`config.mk`:
```
export PLATFORM = asap7
export DESIGN_NAME = approx_error_monitor
export DESIGN_NICKNAME = d
export VERILOG_FILES = /design/src/rtl/approx_eval_pkg.sv /design/src/rtl/approx_err_stage.sv /design/src/rtl/approx_error_monitor.sv
export SDC_FILE = /design/constraint.sdc
export NUM_CORES = 1
export LEC_CHECK = 0
export ABC_AREA = 1
export BUFFER_PORTS_ARGS = -buffer_cell BUFx2_ASAP7_75t_R
export CELL_PAD_IN_SITES_DETAIL_PLACEMENT = 1
export CELL_PAD_IN_SITES_GLOBAL_PLACEMENT = 2
export CORE_MARGIN = 1.5
export CORE_UTILIZATION = 32
export CORNER = BC
export CTS_BUF_LIST = BUFx4_ASAP7_75t_R BUFx8_ASAP7_75t_R BUFx16f_ASAP7_75t_R
export CTS_CLUSTER_SIZE = 25
export DETAILED_ROUTE_END_ITERATION = 8
export MAX_ROUTING_LAYER = M5
export PLACE_DENSITY_LB_ADDON = 0.1
export SLEW_MARGIN = 20
export SYNTH_ARGS = -nofsm -noshare
export SYNTH_HDL_FRONTEND = slang
export SYNTH_SLANG_ARGS = --single-unit
export TNS_END_PERCENT = 1
```
`constraint.sdc`:
```
# times in ps, capacitances in fF
create_clock -name clk -period 150 [get_ports clk]
set_input_delay 7.5 -clock clk [delete_from_list [all_inputs] [get_ports clk]]
set_output_delay 7.5 -clock clk [all_outputs]
set_load 1 [all_outputs]
```
`src/rtl/approx_eval_pkg.sv`:
```
// Shared types and helpers for the exact/approximate circuit evaluation harness.
// Holds the sweep FSM state encoding, drain length and the absolute-error helper.
package approx_eval_pkg;

    typedef enum logic [1:0] {
        ST_IDLE  = 2'd0,
        ST_SWEEP = 2'd1,
        ST_DRAIN = 2'd2,
        ST_DONE  = 2'd3
    } eval_state_t;

    // Cycles spent after the last vector so both pipeline stages empty out.
    localparam int DRAIN_LEN = 2;

    // Operands are zero-extended to this width; callers cast the result back down.
    localparam int ABS_W = 32;

    function automatic logic [ABS_W-1:0] abs_err(input logic [ABS_W-1:0] a,
                                                 input logic [ABS_W-1:0] b);
        return (a >= b) ? (a - b) : (b - a);
    endfunction

endpackage

```
`src/rtl/approx_err_stage.sv`:
```
// Stage-1 register: magnitude of exact-minus-approx error, tagged with its vector.
// One cycle latency; no backpressure, a new vector is captured every enabled cycle.
module approx_err_stage
    import approx_eval_pkg::*;
#(
    parameter int N_IN  = 4,
    parameter int N_OUT = 3
) (
    input  logic             clk,
    input  logic             rst,
    input  logic             en_i,
    input  logic [N_IN-1:0]  vec_i,
    input  logic [N_OUT-1:0] exact_i,
    input  logic [N_OUT-1:0] approx_i,
    output logic [N_OUT-1:0] diff_o,
    output logic [N_IN-1:0]  vec_o,
    output logic             v1_o
);

    logic [N_OUT-1:0] diff_q, diff_d;
    logic [N_IN-1:0]  vec_q;
    logic             v1_q;

    assign diff_d = N_OUT'(abs_err(ABS_W'(exact_i), ABS_W'(approx_i)));

    always_ff @(posedge clk) begin
        if (rst) begin
            diff_q <= '0;
            vec_q  <= '0;
            v1_q   <= 1'b0;
        end else begin
            v1_q <= en_i;
            if (en_i) begin
                diff_q <= diff_d;
                vec_q  <= vec_i;
            end
        end
    end

    assign diff_o = diff_q;
    assign vec_o  = vec_q;
    assign v1_o   = v1_q;

endmodule

```
`src/rtl/approx_error_monitor.sv`:
```
// Sweeps all 2^N_IN vectors into an exact/approx circuit pair and scores the error.
// done arrives 2^N_IN+3 cycles after start; start is ignored while busy.
module approx_error_monitor
    import approx_eval_pkg::*;
#(
    parameter int N_IN  = 4,
    parameter int N_OUT = 3,
    parameter int ET    = 3
) (
    input  logic             clk,
    input  logic             rst,
    input  logic             start,
    output logic [N_IN-1:0]  vec_out,
    input  logic [N_OUT-1:0] exact_in,
    input  logic [N_OUT-1:0] approx_in,
    output logic             busy,
    output logic             done,
    output logic [N_OUT-1:0] max_err,
    output logic [N_IN:0]    err_count,
    output logic             fail_seen,
    output logic [N_IN-1:0]  first_fail_vec,
    output logic             pass
);

    // A threshold at or above the largest representable error can never be exceeded.
    localparam int               ET_MAX = (1 << N_OUT) - 1;
    localparam int               ET_EFF = (ET > ET_MAX) ? ET_MAX : ET;
    localparam logic [N_OUT-1:0] ET_V   = N_OUT'(ET_EFF);
    localparam logic [1:0]       DRAIN_LAST = 2'(DRAIN_LEN - 1);

    eval_state_t      state_q, state_d;
    logic [N_IN-1:0]  vec_q, vec_d;
    logic [1:0]       drain_q, drain_d;
    logic [N_OUT-1:0] max_err_q, max_err_d;
    logic [N_IN:0]    err_cnt_q, err_cnt_d;
    logic             fail_q, fail_d;
    logic [N_IN-1:0]  first_q, first_d;
    logic             pass_q, pass_d;

    logic [N_OUT-1:0] s1_diff;
    logic [N_IN-1:0]  s1_vec;
    logic             s1_v;

    approx_err_stage #(
        .N_IN  (N_IN),
        .N_OUT (N_OUT)
    ) u_stage (
        .clk      (clk),
        .rst      (rst),
        .en_i     (state_q == ST_SWEEP),
        .vec_i    (vec_q),
        .exact_i  (exact_in),
        .approx_i (approx_in),
        .diff_o   (s1_diff),
        .vec_o    (s1_vec),
        .v1_o     (s1_v)
    );

    always_ff @(posedge clk) begin
        if (rst) begin
            state_q   <= ST_IDLE;
            vec_q     <= '0;
            drain_q   <= '0;
            max_err_q <= '0;
            err_cnt_q <= '0;
            fail_q    <= 1'b0;
            first_q   <= '0;
            pass_q    <= 1'b0;
        end else begin
            state_q   <= state_d;
            vec_q     <= vec_d;
            drain_q   <= drain_d;
            max_err_q <= max_err_d;
            err_cnt_q <= err_cnt_d;
            fail_q    <= fail_d;
            first_q   <= first_d;
            pass_q    <= pass_d;
        end
    end

    always_comb begin
        state_d   = state_q;
        vec_d     = vec_q;
        drain_d   = drain_q;
        max_err_d = max_err_q;
        err_cnt_d = err_cnt_q;
        fail_d    = fail_q;
        first_d   = first_q;
        pass_d    = pass_q;

        // Stage 2: fold the registered error into the running results.
        if (s1_v) begin
            if (s1_diff > max_err_q) begin
                max_err_d = s1_diff;
            end
            if (s1_diff > ET_V) begin
                err_cnt_d = err_cnt_q + 1'b1;
                if (!fail_q) begin
                    fail_d  = 1'b1;
                    first_d = s1_vec;
                end
            end
        end

        unique case (state_q)
            ST_IDLE: begin
                if (start) begin
                    state_d   = ST_SWEEP;
                    vec_d     = '0;
                    max_err_d = '0;
                    err_cnt_d = '0;
                    fail_d    = 1'b0;
                    first_d   = '0;
                end
            end
            ST_SWEEP: begin
                // The counter parks on all-ones so the vector never wraps.
                if (vec_q == '1) begin
                    state_d = ST_DRAIN;
                    drain_d = '0;
                end else begin
                    vec_d = vec_q + 1'b1;
                end
            end
            ST_DRAIN: begin
                if (drain_q == DRAIN_LAST) begin
                    state_d = ST_DONE;
                    pass_d  = (max_err_q <= ET_V);
                end else begin
                    drain_d = drain_q + 1'b1;
                end
            end
            ST_DONE: begin
                state_d = ST_IDLE;
            end
            default: begin
                state_d = ST_IDLE;
            end
        endcase
    end

    assign vec_out        = vec_q;
    assign busy           = (state_q != ST_IDLE);
    assign done           = (state_q == ST_DONE);
    assign max_err        = max_err_q;
    assign err_count      = err_cnt_q;
    assign fail_seen      = fail_q;
    assign first_fail_vec = first_q;
    assign pass           = pass_q;

endmodule
```
==> flow_summary_export.csv, run 1 <==
group,metric,value,unit
sta,fin_crit,157,ps
sta,post-route-period-util,1.05,
sta,worst_slack,-6.87,ps
power_and_ir_drop,power_frac_comb,0.430,
sta,slew_headroom,0.839,
clocking,cts_tree,"done",
worst_setup_path,path_max_fanout,4,
run,maxCapViolCount,0,
min_path,hold_class,"in2reg",
cells_and_area,antenna_cells,0,
worst_setup_path,arrival,196,ps
sta,fin_worst_skew,2.33,ps
clocking,cts.root.buffer_cell,"BUFx4",
global_route,grt_busiest_layer,"M2",
detailed_routing,wl_m2,198,um
power_and_ir_drop,power_leakage,19.4,nW
worst_setup_path,end_kind,"flip-flop",
global_route,use_m4,0.0149,
sta,tightest_slew,51.5,ps
sta,finalMaxSlewViolations,0,
worst_setup_path,r2r_end,"vec_out[1]$_SDFFE_PP0P_",
detailed_routing,drc,0,
floorplanning,die_h,11.4,um
floorplanning,core_area,67.8,um^2
yosys,ys.flop_type,"DFFHQNx1",
sta,setup_viol,7,
detailed_routing,route.antenna.remaining_nets,0,
min_path,whs_endpoint,"state_q[0]$_SDFFE_PP0P_",
sta,hold_viol,0,
yosys,syn_inst,185,
yosys,syn_area_per_cell,0.123,um^2
sta,rsz0062_at_grt,"true",
worst_setup_path,crit_type,"reg2reg",
yosys,synth-async-reset-ratio,0,
detailed_routing,via_per_inst,5.12,
power_and_ir_drop,vdd_drop_max,7.75,mV
place,place_congestion,0.527,
floorplanning,initial_core_util,0.335,
global_route,globalRoutem3Util,0.0843,
power_and_ir_drop,switchingPower,0.000412,W
detailed_routing,drt_iter0_drc,22,
yosys,synth_top_cell_by_area,"DFFHQNx1",
yosys,synth_common_cells,"42 x INVx1, 30 x DFFHQNx1, 17 x NAND2x1",
min_path,min_path_cells,3,
power_and_ir_drop,clock_power_share,0.227,
worst_setup_path,critPathLaunch,"state_q[1]$_SDFFE_PP0P_",
run_status,outcome,"complete, but fails checks",
yosys,yosysTopAreaCellShare,0.385,
worst_setup_path,startpoint_type,"flip-flop",
floorplanning,die_area,131,um^2
worst_setup_path,reg2reg_depth,8,
power_and_ir_drop,p_sw_frac,0.331,
cells_and_area,syn2layout_area_growth,31.7,%
cells_and_area,drive_gt1_frac,0.437,
detailed_routing,totalWireLength,440,um
global_route,grt_util_m2,0.0908,
global_route,overflow,0,
power_and_ir_drop,sequentialPowerShare,0.343,
detailed_routing,dr_wl_m3,205,um
min_path,min-delay-start,"start",
yosys,syn_nets,194,
floorplanning,io_pins,29,
clocking,cts_buffers,5,
clocking,clock_sinks,30,
detailed_routing,dr_wl_m4,22,um
worst_setup_path,r2r-start,"state_q[1]$_SDFFE_PP0P_",
yosys,synth_area,22.7,um^2
detailed_routing,routedWlPerCell,1.43,um
yosys,ys_types,27,
global_route,grt_pass1_vias,1685,
floorplanning,die_w,11.4,um
floorplanning,placementRows,30,
clocking,clk_pin_slew,16,ps
cells_and_area,nets,255,
sta,fmax,6370,MHz
worst_setup_path,r2r_slack,-7,ps
power_and_ir_drop,powerDensity,41600,nW/um^2
cells_and_area,final_core_util,0.442,
detailed_routing,dr.pass1.iters,2,
yosys,seq_area_frac_synth,0.385,
global_route,grt_pass1_wl,734,um
place,portBuffers,28,
run_status,failed_checks,"negative setup slack",
power_and_ir_drop,p_int,0.000832,W
place,dp_hpwl,370,um
global_route,track_usage,0.0550,
yosys,yosys_warnings,1,
clocking,insertion_delay,40,ps
clocking,cts-htree-levels,2,
clocking,cts_buffer_depth,2,
global_route,grt_max_degree,11,
sta,hold_slack,3.23,ps
yosys,synth_area_leaders,"DFFHQNx1 38%, INVx1 8.1%, NAND2x1 6.5%, NOR2x1 6.2%, OA21x2 4.9%",
yosys,synth_seq_cells,30,
detailed_routing,vias,1571,
worst_setup_path,required,189,ps
yosys,yosys.cell_count.top_type,"INVx1",
## registers in the layout (all words and copies together) (netlist names)
| register | count |
|---|---|
| err_count | 5 |
| first_fail_vec | 4 |
| u_stage.vec_o | 4 |
| vec_out | 4 |
| max_err | 3 |
| u_stage.diff_o | 3 |
| drain_q | 2 |
| state_q | 2 |
| fail_seen | 1 |
| pass | 1 |
| u_stage.v1_o | 1 |
## per-stage QoR
| stage | power [W] | worst slack, ps | setup TNS, ps | instance area [um^2] | std cells |
|---|---|---|---|---|---|
| 3_5_place_dp | 0.000941 | -17.6 | -128 | 28.1 | 294 |
| 4_1_cts | 0.00124 | -8.38 | -32.9 | 29.7 | 306 |
| 5_1_grt | 0.00129 | -12.1 | -68.6 | 29.9 | 307 |
| 6_report | 0.00124 | -6.87 | -24.5 | 29.9 | 307 |
| 2_1_floorplan | 0.000801 | -15.0 | -90.5 | 22.7 | 185 |
| 3_3_place_gp | 0.000931 | -11.8 | -73.3 | 28.1 | 294 |
## how the worst max path moves through the flow
stage,slack (ps),endpoint
after floorplan,-15,vec_out[1]$_SDFFE_PP0P_
after global placement,-12,vec_out[1]$_SDFFE_PP0P_
after detailed placement,-18,vec_out[1]$_SDFFE_PP0P_
after CTS,-8,vec_out[1]$_SDFFE_PP0P_
after global routing,-12,vec_out[1]$_SDFFE_PP0P_
final,-7,vec_out[1]$_SDFFE_PP0P_
## layout make-up
| type | instances | area, um^2 |
|---|---|---|
| Clock inverter | 1 | 0.0583 |
| Multi-Input combinational cell | 106 | 11.5 |
| Sequential cell | 30 | 8.78 |
| Fill cell | 459 | 37.9 |
| Tap cell | 60 | 1.75 |
| Clock buffer | 7 | 1.01 |
| Timing Repair Buffer | 58 | 4.80 |
| Inverter | 45 | 2.07 |
## cells in the final DEF, fill, tap and decap left out, types with 2 or more instances in the layout
cell type and count:
AOI21x1 7, XOR2x2 2, AND2x4 2, AND3x1 8
INVx1 41, NOR2x2 3, BUFx6f 3, NAND2x1 17
DFFHQNx1 28, INVx2 4, BUFx2 31, NAND2x2 4
NOR2x1 15, AOI211x1 4, BUFx3 24, OAI21x1 6
BUFx4 5, OA211x2 9, DFFHQNx2 2, OA21x2 11
AO21x1 10, AND2x2 2
## critical path: stages (launching register included)
cell      delay (ps)
DFFHQNx2          53
INVx5              9
NOR2x2            14
NAND2x2           15
NAND2x2           12
NOR2x2            12
INVx2              7
AO21x1            17
AND2x4            14
## metal layers
layer,vias up,share of wire
M1,703,-
M2,814,0.45
M3,38,0.47
M4,16,0.050
M5,0,0.032
M6,0,0
M7,-,0
## cell families (layout without fill, tap and decap cells)
logic type               Yosys count  after routing  synth area share
AO/OA/AOI/OAI                     49             49             0.242
XOR/XNOR                           3              3            0.0212
adder cells (fa/ha/maj)            1              1           0.00577
buffers and inverters             49            111             0.118
flip-flops                        30             30             0.385
AND/OR/NAND/NOR                   53             53             0.228
## timing repair
item | in CTS | in global routing
hold endpoints to repair | 6 | 0
endpoints found under the setup margin | 10 | 16
gates cloned | 0 | 0
gates resized for setup | 6 | 4
setup buffers | 1 | 1
hold buffers | 3 | 0
pin swaps | 7 | 3
## power by group through the flow
stage	Clock (W)	Sequential, W	Combinational [W]
after floorplan	0	0.000425	0.000376
after global placement	0	0.000435	0.000496
after detailed placement	0	0.000436	0.000504
after CTS	0.000289	0.000426	0.000529
after global routing	0.000296	0.000430	0.000561
final	0.000283	0.000427	0.000535
Note: power is estimated with default switching activity, not from simulation.
==> run 2, diff against run 1 <==
- CORE_UTILIZATION: 32 -> 38
- clock period: 150 -> 200 ps (I/O delays scaled with it)
==> flow_summary_export.csv, run 2 (same netlist as run 1, synthesis figures left out) <==
group,metric,value,unit
run_status,outcome,"complete, no violations",
global_route,grt_pass1_vias,1597,
power_and_ir_drop,vdd_drop_max,5.81,mV
cells_and_area,final_core_util,0.463,
place,place_congestion,0.511,
sta,setup_viol,0,
min_path,whs_endpoint,"u_stage.diff_o[1]$_SDFFE_PP0P_",
global_route,use_m4,0.0203,
worst_setup_path,reg2reg_depth,6,
clocking,cts_buffers,5,
sta,fmax,5580,MHz
global_route,globalRoutem3Util,0.0949,
clocking,cts.root.buffer_cell,"BUFx4",
cells_and_area,final_common_cell,"INVx1",
cells_and_area,nets,230,
global_route,grt_busiest_layer,"M2",
sta,rsz0062_at_grt,"false",
sta,fin_crit,179,ps
floorplanning,core_area,58.4,um^2
detailed_routing,routedWlPerCell,1.45,um
clocking,clk_pin_slew,14,ps
global_route,grt_pass1_wl,700,um
worst_setup_path,r2r-start,"state_q[0]$_SDFFE_PP0P_",
clocking,clock_sinks,30,
min_path,hold_class,"in2reg",
sta,slew_headroom,0.839,
global_route,overflow,0,
global_route,grt_util_m2,0.102,
clocking,cts_resized,0,
sta,worst_slack,20.6,ps
clocking,cts-htree-levels,2,
detailed_routing,totalWireLength,403,um
worst_setup_path,r2r_end,"drain_q[0]$_SDFFE_PP0P_",
worst_setup_path,startpoint_type,"flip-flop",
run,maxCapViolCount,0,
detailed_routing,dr.pass1.iters,3,
worst_setup_path,end_kind,"flip-flop",
sta,finalMaxSlewViolations,0,
clocking,cts_tree,"done",
global_route,track_usage,0.0622,
sta,tns,0,ps
floorplanning,placementRows,28,
sta,fin_worst_skew,2.12,ps
cells_and_area,drive_gt1_frac,0.351,
power_and_ir_drop,powerDensity,29300,nW/um^2
min_path,min-delay-start,"rst",
cells_and_area,syn2layout_area_growth,18.9,%
clocking,insertion_delay,40,ps
sta,hold_viol,0,
clocking,cts_buffer_depth,2,
cells_and_area,final_cell_mix,"42 x INVx1, 30 x DFFHQNx1, 30 x BUFx2, 17 x NAND2x1, 16 x NOR2x1",
cells_and_area,nFillCells,415,
cells_and_area,antenna_cells,0,
floorplanning,io_pins,29,
place,portBuffers,28,
power_and_ir_drop,power_leakage,16.4,nW
floorplanning,initial_core_util,0.389,
detailed_routing,vias,1504,
min_path,min_path_cells,4,
clocking,post-cts-setup-buffer-count,0,
floorplanning,die_w,10.7,um
sta,tightest_slew,51.6,ps
detailed_routing,drc,0,
detailed_routing,route.antenna.remaining_nets,0,
worst_setup_path,required,237,ps
place,dp_hpwl,340,um
place,dp_slack,20.8,ps
floorplanning,die_h,10.7,um
floorplanning,die_area,115,um^2
worst_setup_path,r2r_slack,21,ps
global_route,grt_max_degree,11,
worst_setup_path,crit_type,"reg2reg",
worst_setup_path,path_max_fanout,9,
worst_setup_path,arrival,217,ps
detailed_routing,drt_iter0_drc,56,
cells_and_area,largest_reg_flops,5,
detailed_routing,via_per_inst,5.41,
sta,post-route-period-util,0.897,
==> run 2: what timing repair did <==
item	CTS	global route
hold buffers	2	0
endpoints found under the hold margin	6	0
endpoints found under the setup margin	0	0
==> run 2: worst max-delay path by stage <==
stage | startpoint | endpoint | slack [ps] | depth (start not counted)
5_1_grt | state_q[0]$_SDFFE_PP0P_ | vec_out[1]$_SDFFE_PP0P_ | 14 | 7
4_1_cts | state_q[0]$_SDFFE_PP0P_ | drain_q[0]$_SDFFE_PP0P_ | 21 | 6
3_5_place_dp | state_q[0]$_SDFFE_PP0P_ | drain_q[0]$_SDFFE_PP0P_ | 21 | 6
6_report | state_q[0]$_SDFFE_PP0P_ | drain_q[0]$_SDFFE_PP0P_ | 21 | 6
3_3_place_gp | state_q[0]$_SDFFE_PP0P_ | drain_q[0]$_SDFFE_PP0P_ | 23 | 6
2_1_floorplan | state_q[0]$_SDFFE_PP0P_ | vec_out[1]$_SDFFE_PP0P_ | 34 | 8
==> run 2: area by class of cell <==
| class | instances | area (um^2) | area share |
|---|---|---|---|
| flip-flops and latches | 30 | 8.75 | 0.324 |
| repair buffers | 33 | 2.45 | 0.0906 |
| multi-input cells | 106 | 11.3 | 0.418 |
| clock buffers | 7 | 0.787 | 0.0291 |
| well taps | 56 | 1.63 | 0.0604 |
| clock inverters | 1 | 0.0583 | 0.00216 |
| inverters | 45 | 2.06 | 0.0761 |
==> run 2: stage by stage <==
stage / std cells / hold WS (ps) / power [W] / cell area [um^2]
2_1_floorplan: 185 / 21.7 / 0.000601 / 22.7
3_3_place_gp: 268 / 28.4 / 0.000625 / 26.0
3_5_place_dp: 268 / 28.4 / 0.000629 / 26.0
4_1_cts: 278 / 2.33 / 0.000800 / 27.0
5_1_grt: 278 / 2.37 / 0.000823 / 27.0
6_report: 278 / 2.60 / 0.000792 / 27.0
==> run 2: per-layer routing <==
metal / up-vias / wire (um) / share of wire
M7: - / 0 / 0
M1: 653 / - / -
M3: 57 / 184 / 0.46
M4: 17 / 29 / 0.072
M5: 0 / 15 / 0.037
M6: 0 / 0 / 0
M2: 777 / 174 / 0.43
==> run 2: power breakdown <==
part           internal [W]  switching (W)  leakage, nW
sequential         0.000290      0.0000311         4.91
combinational      0.000128       0.000169         10.8
clock             0.0000953      0.0000785        0.641
total              0.000514       0.000278         16.4
==> run 2: worst max-delay path, stage by stage (launching register included) <==
cell	delay, ps
DFFHQNx1	58
NOR2x2	30
NAND2x2	21
NAND2x2	14
AO21x1	20
AO21x1	17
AND2x4	14
